`config.mk`:
```
export PLATFORM = ihp-sg13g2
export DESIGN_NAME = mem_wb_stage
export DESIGN_NICKNAME = d
export VERILOG_FILES = /design/src/rtl/mem_wb_stage.sv
export SDC_FILE = /design/constraint.sdc
export NUM_CORES = 1
export LEC_CHECK = 0
export BUFFER_PORTS_ARGS = -buffer_cell sg13g2_buf_2
export CAP_MARGIN = 20
export CORE_ASPECT_RATIO = 0.9
export CORE_MARGIN = 20
export CORE_UTILIZATION = 43
export DETAILED_ROUTE_END_ITERATION = 10
export GPL_TIMING_DRIVEN = 0
export PLACE_DENSITY = 0.9
export SETUP_SLACK_MARGIN = 0.05
export SYNTH_ARGS = -nofsm -noshare
export SYNTH_HDL_FRONTEND = slang
export SYNTH_SLANG_ARGS = --single-unit
export TNS_END_PERCENT = 20
```
`constraint.sdc`:
```
create_clock -name clk -period 1.4 [get_ports clk]
set_clock_uncertainty 0.2 [all_clocks]
set_input_delay 0.21 -clock clk [delete_from_list [all_inputs] [get_ports clk]]
set_output_delay 0.21 -clock clk [all_outputs]
set_load 0.01 [all_outputs]
```
`src/rtl/mem_wb_stage.sv`:
```
// mem_wb_stage: data-memory access stage plus the MEM/WB pipeline register.
// Loads and stores go out over a req/ack handshake; the pipeline is held
// while a request is pending, and an access that never gets an ack is
// abandoned after MAX_WAIT stalled cycles, raising a sticky error flag.
module mem_wb_stage #(
  parameter int MAX_WAIT = 15
) (
  input  logic        clk,
  input  logic        rst_n,
  input  logic        dmem_wen_exmem,
  input  logic        mem2reg_exmem,
  input  logic        nop_sw_exmem,
  input  logic        nop_lw_exmem,
  input  logic        rf_wen_exmem,
  input  logic [3:0]  rf_waddr_exmem,
  input  logic        branch2_exmem,
  input  logic        jal_exmem,
  input  logic [15:0] aluout_exmem,
  input  logic [15:0] rdata2_exmem,
  input  logic [2:0]  flag_exmem,
  input  logic [15:0] branch_target_exmem,
  input  logic [15:0] pc_added_exmem,
  output logic        dmem_req,
  output logic        dmem_we,
  output logic [15:0] dmem_addr,
  output logic [15:0] dmem_wdata,
  input  logic        dmem_ack,
  input  logic [15:0] dmem_rdata,
  output logic        stall_mem,
  output logic        branch_taken,
  output logic [15:0] branch_target_mem,
  output logic        dmem_err,
  output logic        rf_wen_memwb,
  output logic [3:0]  rf_waddr_memwb,
  output logic [15:0] rf_wdata_memwb
);

  localparam logic [7:0] MAX_CNT = 8'(MAX_WAIT);

  typedef enum logic {IDLE, WAIT} state_t;

  state_t      state, state_nxt;
  logic [7:0]  wait_cnt, wait_cnt_nxt;
  logic        load, store, mem_op, timeout;
  logic [15:0] wb_data;

  // Squash bits suppress the access; a store wins over a simultaneous load.
  assign load   = mem2reg_exmem & ~nop_lw_exmem;
  assign store  = dmem_wen_exmem & ~nop_sw_exmem;
  assign mem_op = load | store;

  assign dmem_addr         = aluout_exmem;
  assign dmem_wdata        = rdata2_exmem;
  assign dmem_we           = store & dmem_req;
  assign branch_target_mem = branch_target_exmem;

  // State register and wait counter.
  always_ff @(posedge clk or negedge rst_n) begin
    if (!rst_n) begin
      state    <= IDLE;
      wait_cnt <= 8'd0;
    end else begin
      state    <= state_nxt;
      wait_cnt <= wait_cnt_nxt;
    end
  end

  // Next state: enter WAIT on a missed ack, leave on ack or timeout.
  always_comb begin
    state_nxt    = state;
    wait_cnt_nxt = wait_cnt;
    case (state)
      IDLE: if (mem_op && !dmem_ack) begin
        state_nxt    = WAIT;
        wait_cnt_nxt = 8'd1;
      end
      WAIT: if (dmem_ack || timeout) begin
        state_nxt    = IDLE;
        wait_cnt_nxt = 8'd0;
      end else if (wait_cnt != 8'hFF) begin
        wait_cnt_nxt = wait_cnt + 8'd1;
      end
      default: begin
        state_nxt    = IDLE;
        wait_cnt_nxt = 8'd0;
      end
    endcase
  end

  // Outputs: request is dropped in the timeout cycle so the stall ends there.
  always_comb begin
    timeout  = 1'b0;
    dmem_req = 1'b0;
    case (state)
      IDLE: dmem_req = mem_op;
      WAIT: begin
        timeout  = !dmem_ack && (wait_cnt == MAX_CNT);
        dmem_req = !timeout;
      end
      default: ;
    endcase
  end

  assign stall_mem    = dmem_req & ~dmem_ack & ~timeout;
  assign branch_taken = branch2_exmem & flag_exmem[0] & ~stall_mem;

  // Write-back select: jal link, then load data (zero if abandoned), then ALU.
  always_comb begin
    wb_data = aluout_exmem;
    if (jal_exmem)           wb_data = pc_added_exmem;
    else if (load && !store) wb_data = timeout ? 16'h0000 : dmem_rdata;
  end

  // Sticky timeout flag; only reset clears it.
  always_ff @(posedge clk or negedge rst_n) begin
    if (!rst_n)       dmem_err <= 1'b0;
    else if (timeout) dmem_err <= 1'b1;
  end

  // MEM/WB register: bubble (write disabled, address/data held) on stall.
  always_ff @(posedge clk or negedge rst_n) begin
    if (!rst_n) begin
      rf_wen_memwb   <= 1'b0;
      rf_waddr_memwb <= 4'd0;
      rf_wdata_memwb <= 16'h0000;
    end else if (stall_mem) begin
      rf_wen_memwb   <= 1'b0;
    end else begin
      rf_wen_memwb   <= rf_wen_exmem;
      rf_waddr_memwb <= rf_waddr_exmem;
      rf_wdata_memwb <= wb_data;
    end
  end

endmodule
```
# After elaboration in Yosys (flattened, before gate mapping)
# Index checks and enable logic that the tools add are counted.
[word_totals] register_bits=31 in_bits=97 elab_cells=46
[op_classes] n_addsub=1 eq_ne=4 mux=13 n_bitwise=14 n_reduce_logical=8
[op_table] cell="2-to-1 mux 16 bit" n=3
[op_table] cell="2-to-1 mux 8 bit" n=3
[op_table] cell="case mux 8 bit (2 select lines)" n=1
[op_table] cell="adder 8 x 1 -> 8 bit (second input constant)" n=1
[op_table] cell="== test 8 x 4 -> 1 bit (second input constant)" n=1
[op_table] cell="!= test 8 bit (second input constant)" n=1
[op_table] cell="AND 1 bit" n=7
[op_table] cell="NOT 1 bit" n=6
[op_table] cell="2-to-1 mux 1 bit" n=4
[op_table] cell="case mux 1 bit (2 select lines)" n=2
[op_table] cell="logical AND 1 bit" n=3
[op_table] cell="zero test 1 bit" n=3
[op_table] cell="!= test 3 x 1 -> 1 bit (second input constant)" n=1
[op_table] cell="!= test 2 bit (second input constant)" n=1
[op_table] cell="AND reduction 2 bit" n=1
[op_table] cell="logical OR 1 bit" n=1
[op_table] cell="OR 1 bit" n=1

# Depth between registers and ports, before layout
# Gate-level depths: netlist of the first run.
[logic_depth] ltp_word=8 mapped_depth=7

# Worst setup path after synthesis of the first run
# OpenSTA, ideal clock, no wires.
[synth_timing] path_type="reg-to-output" startpoint="register wait_cnt[0]" endpoint="output port branch_taken" arrival_ps=880 t_required_ps=990 path_slack_ps=110 path_stages_with_launch=7 cell_sequence="dfrbpq_1 -> and4_1 -> and3_1 -> nor3_2 -> buf_8 -> buf_8 -> nor2_1"
[synth_via] elab_chain_cells=8 word_cells_on_any_way=10 classes_between="1 x eq/ne; 2 x mux; 5 x bitwise; 2 x reduce/logical"
[synth_rtl] element="start, declared" line="43" text="logic [7:0] wait_cnt, wait_cnt_nxt;"
[synth_rtl] element="start signal, assigned" line="64" text="wait_cnt <= wait_cnt_nxt;"
[synth_rtl] element="== test 8 x 4 -> 1 bit *" line="97" text="timeout = !dmem_ack && (wait_cnt == MAX_CNT);"
[synth_rtl] element="logical AND 1 bit *" line="97"
[synth_rtl] element="zero test 1 bit" line="98" text="dmem_req = !timeout;"
[synth_rtl] element="case mux 1 bit (2 select lines)" line="94" text="case (state)"
[synth_rtl] element="AND 1 bit" line="104" text="assign stall_mem = dmem_req & ~dmem_ack & ~timeout;"
[synth_rtl] element="AND 1 bit *" line="104"
[synth_rtl] element="via stall_mem" line="29" text="output logic stall_mem,"
[synth_rtl] element="NOT 1 bit *" line="105" text="assign branch_taken = branch2_exmem & flag_exmem[0] & ~stall_mem;"
[synth_rtl] element="AND 1 bit *" line="105"
[synth_rtl] element="end, declared" line="30" text="output logic branch_taken,"
# Mark *: on every way through the listed nets, which the timed path passes. The rest lies on a longest branch.

# Worst setup path in the final report of the first run
[layout_timing] startpoint="register wait_cnt[5]" endpoint="output port branch_taken"
[layout_via] elab_chain_cells=8 word_cells_on_any_way=10 classes_between="1 x eq/ne; 2 x mux; 5 x bitwise; 2 x reduce/logical"
[layout_rtl] element="== test 8 x 4 -> 1 bit *" line="97"
[layout_rtl] element="logical AND 1 bit *" line="97"
[layout_rtl] element="zero test 1 bit" line="98"
[layout_rtl] element="case mux 1 bit (2 select lines)" line="94"
[layout_rtl] element="AND 1 bit" line="104"
[layout_rtl] element="AND 1 bit *" line="104"
[layout_rtl] element="NOT 1 bit *" line="105"
[layout_rtl] element="AND 1 bit *" line="105"
# Mark *: on every way between the ends. The rest lies on a longest branch, timed or not.

==> results of run 1 <==
-- worst register-to-register path: cells and delay by family (launching register included) --
kind                   cells  stage delay [ns]
buffers and inverters      7             0.60
AND/OR/NAND/NOR            3             0.27
AO/OA/AOI/OAI              2             0.21
flip-flops                 1             0.19
-- synthesized netlist by cell type (all sizes together), types with 4 or more instances --
cell    count
nand2b      4
nand2       6
a21o       18
nor2        5
nor2b       7
buf        60
mux2        7
a21oi      23
nand3      19
dfrbpq     31
inv        21
a221oi     16
-- flip-flops by register name, indices dropped and copies added (netlist names) --
register        flops
wait_cnt            8
rf_wen_memwb        1
rf_waddr_memwb      4
rf_wdata_memwb     16
dmem_err            1
state               1
-- final cells by class --
type / instances / share of cell area [%]
Timing Repair Buffer: 185 / 33.1
Sequential cell: 31 / 26.6
Multi-Input combinational cell: 123 / 24.5
Buffer: 60 / 11.2
Clock buffer: 9 / 2.26
Inverter: 21 / 2.20
Clock inverter: 1 / 0.0944
-- power by group --
part           switching [mW]  internal [mW]
Combinational           0.240          0.297
Clock                   0.215          0.237
Sequential             0.0341           1.30
-- per-layer routing --
layer   wire, um  track usage [%]  vias up
Metal1         -                -     1188
Metal4       394            0.388        0
Metal3      5180             14.2       64
Metal2      6740             24.5     1070
Metal5         0                0        -
-- repair_timing --
item | in CTS | in global routing
resized for setup | 41 | 15
endpoints found under the setup margin | 25 | 26
hold endpoints to repair | 5 | 0
hold buffers | 5 | 0
setup buffers | 20 | 9
pin swaps | 24 | 12
-- how the worst min path moves through the flow --
stage | start | end | slack, ns
2_1_floorplan | dmem_err | dmem_err | 0.09
6_report | dmem_rdata[8] | rf_wdata_memwb[8] | 0.05
3_5_place_dp | dmem_err | dmem_err | 0.08
4_1_cts | dmem_rdata[8] | rf_wdata_memwb[8] | 0.04
3_3_place_gp | dmem_err | dmem_err | 0.08
5_1_grt | pc_added_exmem[15] | rf_wdata_memwb[15] | 0.03
-- cells by family after synthesis --
group                  Yosys count  share of synthesized area [%]
multiplexers                     7                           3.53
buffers and inverters           81                           20.3
flip-flops                      31                           41.6
AO/OA/AOI/OAI                   62                           19.8
XOR/XNOR                         1                          0.398
AND/OR/NAND/NOR                 53                           14.4
-- per-stage QoR --
step | utilization, % | cell area [um2] | total power [mW] | TNS (ns)
after floorplan | - | 3650 | 1.56 | 0
after global placement | 60.5 | 4880 | 1.78 | -0.0341
after detailed placement | 61.9 | 4990 | 1.81 | -6.33
after CTS | 69.8 | 5620 | 2.30 | -1.60
after global routing | 71.5 | 5770 | 2.41 | -3.60
final | 71.5 | 5770 | 2.32 | -2.41
==> flow_summary.ini, run 1 <==
[status]
status = complete, but fails checks
violations = negative setup slack

[setup_path]
path_max_fanout = 2
required_ns = 0.99
path_common_cell = buf_16
path_delay_family = simple AND/OR/NAND/NOR gates
r2r_setup_slack_ns = -0.19
reg2reg_depth = 12
crit_start = wait_cnt[5]
crit_slowest_cell = dfrbpq_2
path_cells = nor4_2 -> and3_1 -> nor3_2 -> buf_8 -> buf_16 -> buf_16 -> buf_16 -> nor2_2 -> buf_2
r2r_start = wait_cnt[5]
crit_path_end_kind = output pin
cp.depth = 9
critPathMaxStageDelay_ns = 0.19
crit_path_end = branch_taken
path_buf_inv = 5
worst_setup_path_start_kind = flip-flop
crit_arrival_ns = 1.21
worstReg2RegEnd = rf_wdata_memwb[6]
path_class = flip-flop to output pin

[layout]
antennaDiodeCount = 0
drive_gt1_share_pct = 45.6
final_cell_mix = 144 x buf_2, 76 x buf_1, 23 x dfrbpq_1
fillers = 383
area_growth_syn_to_layout_pct = 58.0
seq_area_mm2 = 0.00153
mostFrequentLayoutCell = buf_2
nets = 528
multi_input_area_mm2 = 0.00141
final_cells = 430

[timing]
period_share_pct = 116
maxSlewViolCount = 0
whs_ns = 0.0489
finalHoldViolCount = 0
drv_fanout = 0
tightest_slew_ns = 0.243
fmaxAchievable_ghz = 0.617
post-route-min-period_ns = 1.62
rsz0062_at_grt = yes
fin_ws_ns = -0.222
slew-limit-headroom_pct = 90.3
setup_viol = 20

[floorplan]
die_x_um = 137
ios = 171
die-area_mm2 = 0.0175
die_y_um = 127
nWellTaps = 0
rows = 22
initial_core_util_pct = 45.3
coreArea_mm2 = 0.00806

[drt]
drcViolationCount = 0
drt_wl_total_um = 12300
ant_nets = 0
first_pass_iters = 4
wl_per_cell_um = 28.6
vias = 2322
drtIter0Drc = 140
vias_per_cell = 5.40

[clocking]
clk_pin_slew_ns = 0.04
clk_latency_ns = 0.22
clockBufferDepth = 2
cts_made_buffers = 9
clock-root-buffer = buf_4
cts_tree = built
htreeDepth = 3
clock-sinks = 31

[logic_synthesis]
synthTopCellsByArea = dfrbpq_1 42%, buf_1 9.5%, a221oi_1 6.4%
yosysTopAreaCell = dfrbpq_1
synth-seq-cells = 31
seq_area_frac_synth_pct = 41.6
ys_warn_count = 1
syn_area_per_cell_um2 = 15.5
synth_nets = 332
yosys.area.top_type_share_pct = 41.6
synthesis.area_mm2 = 0.00365
ys.flop_type = dfrbpq_1
synthCells = 235
synth.distinct_cells = 31

[grt]
grt_max_degree = 9
overflow = 0
grt_pass1_wl_um = 17800
grt_pass1_vias = 2438
antenna_found_initial = 0
track_usage_pct = 9.38

[min_path]
whs_path_depth = 4
holdCritPathClass = input pin to flip-flop

[power_and_ir_drop]
vdd_drop_max_mv = 4.78
p_leak_nw = 195
power.density_mw_per_mm2 = 403

[placed_design]
detailed_place_hpwl_um = 9840
gp_congestion = 0.629
dp.cells = 386
port_buffers = 135
pre_cts_slack_ns = -0.488

[flow_run]
drv_cap = 0
Power figures use the tool's default switching activity.
==> run 2, diff against run 1 <==
- RECOVER_POWER: unset -> 100
==> run 2 against run 1 <==
Maximum frequency hardly changed. Routed wire length is 0.70% lower. Largest power group unchanged. The flow still finishes with violations (negative setup slack). Global-route usage stayed put. Die area stayed put. Sequential power hardly changed.
==> flow_summary.ini, run 2 (synthesized netlist as in run 1, its figures left out) <==
[timing]
period_share_pct = 116
fin_ws_ns = -0.221
maxSlewViolCount = 0
whs_ns = 0.0489
slew-limit-headroom_pct = 90.2
setup_viol = 20
drv_fanout = 0
finalHoldViolCount = 0
tightest_slew_ns = 0.246
post-route-min-period_ns = 1.62
rsz0062_at_grt = yes
fmaxAchievable_ghz = 0.617

[drt]
drtIter0Drc = 120
vias = 2315
first_pass_iters = 4
dr.max_layer_used = Metal4
ant_nets = 0
drcViolationCount = 0
wl_per_cell_um = 28.4
metal3_wirelength_um = 5160
drt_wl_total_um = 12200
vias_per_cell = 5.38
wl_metal4_um = 511
wl_metal2_um = 6550

[layout]
antennaDiodeCount = 0
area_growth_syn_to_layout_pct = 54.5
multi_input_area_mm2 = 0.00141
drive_gt1_share_pct = 29.3
final_cell_mix = 146 x buf_1, 74 x buf_2, 23 x dfrbpq_1
largest_reg_flops = 16
reg.largest.list = rf_wdata_memwb x16, wait_cnt x8, rf_waddr_memwb x4
seq_area_mm2 = 0.00153
regMostFlops = rf_wdata_memwb
fillers = 419
mostFrequentLayoutCell = buf_1
final_cells = 430
nets = 528

[grt]
grt_pass1_vias = 2438
grt_pass1_wl_um = 17800
overflow = 0
grt_max_degree = 9
antenna_found_initial = 0
track_usage_pct = 9.38

[clocking]
cts_made_buffers = 9
clk_pin_slew_ns = 0.04
cts_tree = built
clock-sinks = 31
clk_latency_ns = 0.22
clock-root-buffer = buf_4
clockBufferDepth = 2
htreeDepth = 3

[power_and_ir_drop]
vdd_drop_max_mv = 4.98
p_leak_nw = 195
power.density_mw_per_mm2 = 406

[setup_path]
required_ns = 0.99
path_max_fanout = 2
crit_arrival_ns = 1.21
crit_path_end_kind = output pin
r2r_setup_slack_ns = -0.19
reg2reg_depth = 12
worstReg2RegEnd = rf_wdata_memwb[6]
worst_setup_path_start_kind = flip-flop
path_class = flip-flop to output pin
r2r_start = wait_cnt[5]

[placed_design]
dp.cells = 386
pre_cts_slack_ns = -0.488
port_buffers = 135
gp_congestion = 0.629
detailed_place_hpwl_um = 9840

[flow_run]
drv_cap = 0

[floorplan]
nWellTaps = 0
coreArea_mm2 = 0.00806
die_y_um = 127
ios = 171
die-area_mm2 = 0.0175
rows = 22
die_x_um = 137
initial_core_util_pct = 45.3

[min_path]
whs_path_depth = 4
holdCritPathClass = input pin to flip-flop
min-delay-start = dmem_rdata[8]
whs_endpoint = rf_wdata_memwb[8]

[status]
violations = negative setup slack
status = complete, but fails checks
run 2: timing repair:
item / 4_1_cts / 5_1_grt
setup endpoints to repair: 25 / 26
pin swaps: 24 / 12
setup buffers: 20 / 9
hold buffers: 5 / 0
resized for setup: 41 / 15
endpoints found under the hold margin: 5 / 0
run 2: stage by stage:
step	util, %	total power, mW	TNS [ns]	cell area, um2
5_1_grt	70.0	2.38	-3.60	5640
3_5_place_dp	61.9	1.81	-6.33	4990
2_1_floorplan	-	1.56	0	3650
3_3_place_gp	60.5	1.78	-0.0341	4880
6_report	70.0	2.29	-2.34	5640
4_1_cts	69.8	2.30	-1.60	5620
run 2: worst max path at each step:
stage / start / endpoint / slack [ns] / depth (start not counted)
finish: wait_cnt[5] / branch_taken / -0.22 / 9
global route: wait_cnt[1] / dmem_req / -0.28 / 10
CTS: wait_cnt[6] / branch_taken / -0.24 / 9
detailed placement: mem2reg_exmem / branch_taken / -0.49 / 10
global placement: mem2reg_exmem / branch_taken / -0.03 / 8
floorplan: wait_cnt[0] / branch_taken / 0.11 / 6
run 2: cell type report:
type | instances | area share, %
clock inverter | 1 | 0.0965
clock buffer | 9 | 2.32
timing repair buffer | 185 | 31.6
sequential | 31 | 27.2
multi-input combinational | 123 | 25.1
inverter | 21 | 2.25
buffer | 60 | 11.5
run 2: power by group:
part / total (mW) / switching, mW / internal (mW)
registers: 1.33 / 0.0324 / 1.30
clock network: 0.450 / 0.213 / 0.237
logic: 0.506 / 0.237 / 0.268
total: 2.29 / 0.483 / 1.81
run 2: worst max-delay path, cell delays in order (launching register included):
cell and delay, ns:
dfrbpq_2 0.19, nor4_2 0.16, and3_1 0.17, nor3_2 0.05, buf_8 0.09, buf_16 0.07, buf_16 0.07, buf_16 0.07
nor2_2 0.04, buf_2 0.09
run 2: layer usage:
layer / GRT usage (%) / vias to the layer above
Metal5: 0 / -
Metal2: 24.5 / 1044
Metal4: 0.388 / 0
Metal3: 14.2 / 80
Metal1: - / 1191
==> run 3, diff against run 2 <==
- HOLD_SLACK_MARGIN: unset -> 0.15
- clock period: 1.4 -> 1.5 ns (I/O delays scaled with it)
==> run 3 against run 2 <==
Clock power is 0.9% lower. Combinational power is 34% higher. Die area stayed put. Non-clock buffer count is 66 higher. Utilization is 14 points higher. Via count is 34% higher. Register-to-register slack hardly changed. The flow still finishes with violations (negative setup slack). Largest cell class unchanged. Power is 3.5% higher. Hold slack better by 0.11 ns. Highest routed layer is now Metal5. Critical path type is now flip-flop to flip-flop.
==> flow_summary.ini, run 3 (synthesized netlist as in run 1, its figures left out) <==
[grt]
use_metal4_pct = 2.55
antenna_found_initial = 0
metal3_usage_pct = 17.5
track_usage_pct = 13.3
grt_max_degree = 9
gr-usage-metal2_pct = 36.5
grt-busiest-layer = Metal2
grt_pass1_wl_um = 24800
grt_pass1_vias = 2985
overflow = 0

[drt]
ant_nets = 0
vias_per_cell = 6.27
vias = 3111
drtIter0Drc = 283
drcViolationCount = 0
wl_per_cell_um = 35.9
first_pass_iters = 4
drt_wl_total_um = 17800

[placed_design]
port_buffers = 135
gp_congestion = 0.629
detailed_place_hpwl_um = 9840
dp.cells = 386

[power_and_ir_drop]
vdd_drop_max_mv = 5.69
p_total_mw = 2.37
p_leak_nw = 163
power.density_mw_per_mm2 = 352

[timing]
slew-limit-headroom_pct = 89.4
drv_fanout = 0
post-route-min-period_ns = 1.70
maxSlewViolCount = 0
fin_ws_ns = -0.201
setup_viol = 20
rsz0062_at_grt = yes
period_share_pct = 113
fmaxAchievable_ghz = 0.588
tightest_slew_ns = 0.266
finalHoldViolCount = 0

[floorplan]
die_y_um = 127
nWellTaps = 0
die_x_um = 137
coreArea_mm2 = 0.00806
rows = 22
die-area_mm2 = 0.0175
ios = 171
initial_core_util_pct = 45.3

[status]
status = complete, but fails checks
violations = negative setup slack

[setup_path]
crit_slowest_cell = dfrbpq_2
required_ns = 1.41
worstReg2RegEnd = rf_wdata_memwb[1]
worst_setup_path_start_kind = flip-flop
path_max_fanout = 7
crit_path_end = rf_wdata_memwb[1]
path_class = flip-flop to flip-flop
crit_start = wait_cnt[7]
r2r_setup_slack_ns = -0.20
r2r_start = wait_cnt[7]
reg2reg_depth = 12
crit_arrival_ns = 1.61
crit_path_end_kind = flip-flop
critPathMaxStageDelay_ns = 0.19
path_cells = nor4_2 -> buf_2 -> nand3_1 -> buf_4 -> buf_16 -> buf_16 -> buf_16 -> buf_2 -> buf_16 -> nand3_1 -> a221oi_1 -> a21o_1
path_common_cell = buf_16

[clocking]
clk_pin_slew_ns = 0.04
clock-sinks = 31
cts_made_buffers = 9
clock-root-buffer = buf_4
cts_tree = built
clockBufferDepth = 2
htreeDepth = 3
clk_latency_ns = 0.23

[layout]
antennaDiodeCount = 0
nets = 594
mostFrequentLayoutCell = buf_1
largest_reg_flops = 16
regMostFlops = rf_wdata_memwb
final_cells = 496
final_cell_mix = 145 x buf_1, 76 x dlygate4sd3_1, 69 x buf_2
drive_gt1_share_pct = 24.4
area_growth_syn_to_layout_pct = 84.4
reg.largest.list = rf_wdata_memwb x16, wait_cnt x8, rf_waddr_memwb x4

[min_path]
min-delay-start = wait_cnt[4]
holdCritPathClass = flip-flop to flip-flop

[flow_run]
drv_cap = 0
## run 3: cell types whose count changed in the layout (fill, tap and decap cells not counted)
cell           before  now
dlygate4sd2_1       0    1
dlygate4sd3_1       5   76
buf_16              8    7
buf_1             146  145
buf_4              12   13
buf_2              74   69
## run 3: area by class of cell
cell class / count / area, um2
Clock buffer: 9 / 131
Sequential cell: 31 / 1530
Multi-Input combinational cell: 123 / 1410
Buffer: 60 / 648
Inverter: 21 / 127
Fill cell: 292 / 1330
Clock inverter: 1 / 5.44
Timing Repair Buffer: 251 / 2870
## run 3: worst min-delay path by stage
stage	to	slack, ns	cells past startpoint
after CTS	rf_wdata_memwb[2]	0.15	4
after global placement	dmem_err	0.08	1
after floorplan	dmem_err	0.09	1
after global routing	rf_wdata_memwb[3]	0.17	4
final	wait_cnt[5]	0.16	2
after detailed placement	dmem_err	0.08	1
## run 3: power by group
part           switching (mW)  internal, mW
registers              0.0342          1.21
logic                   0.289         0.387
clock network           0.225         0.221
## run 3: per-stage QoR
| step | instance area, um2 | utilization (%) | worst slack, ns | setup TNS [ns] | hold slack, ns |
|---|---|---|---|---|---|
| detailed placement | 4990 | 61.9 | -0.418 | -4.16 | 0.0774 |
| global placement | 4880 | 60.5 | 0.0372 | 0 | 0.0754 |
| CTS | 6790 | 84.2 | -0.155 | -0.604 | 0.150 |
| floorplan | 3650 | - | 0.195 | 0 | 0.0888 |
| global route | 6730 | 83.5 | -0.251 | -2.90 | 0.165 |
| finish | 6730 | 83.5 | -0.201 | -2.12 | 0.163 |
## run 3: layer usage
metal	up-vias	routed length [um]	part of all wire (%)
Metal3	280	6660	37
Metal5	-	21	0.12
Metal4	3	2220	12
Metal2	1501	8910	50
Metal1	1327	-	-
## run 3: worst max-delay path, delay by kind of cell (launching register included)
kind            cells  cell delay (ns)
compound gates      2             0.25
buf+inv             7             0.62
flops               1             0.19
simple gates        3             0.32
## run 3: what timing repair did
action,in CTS,in global routing
resized for setup,38,15
pin swaps,19,11
setup buffers,20,4
hold buffers,77,0
hold endpoints to repair,24,0
setup endpoints to repair,25,23
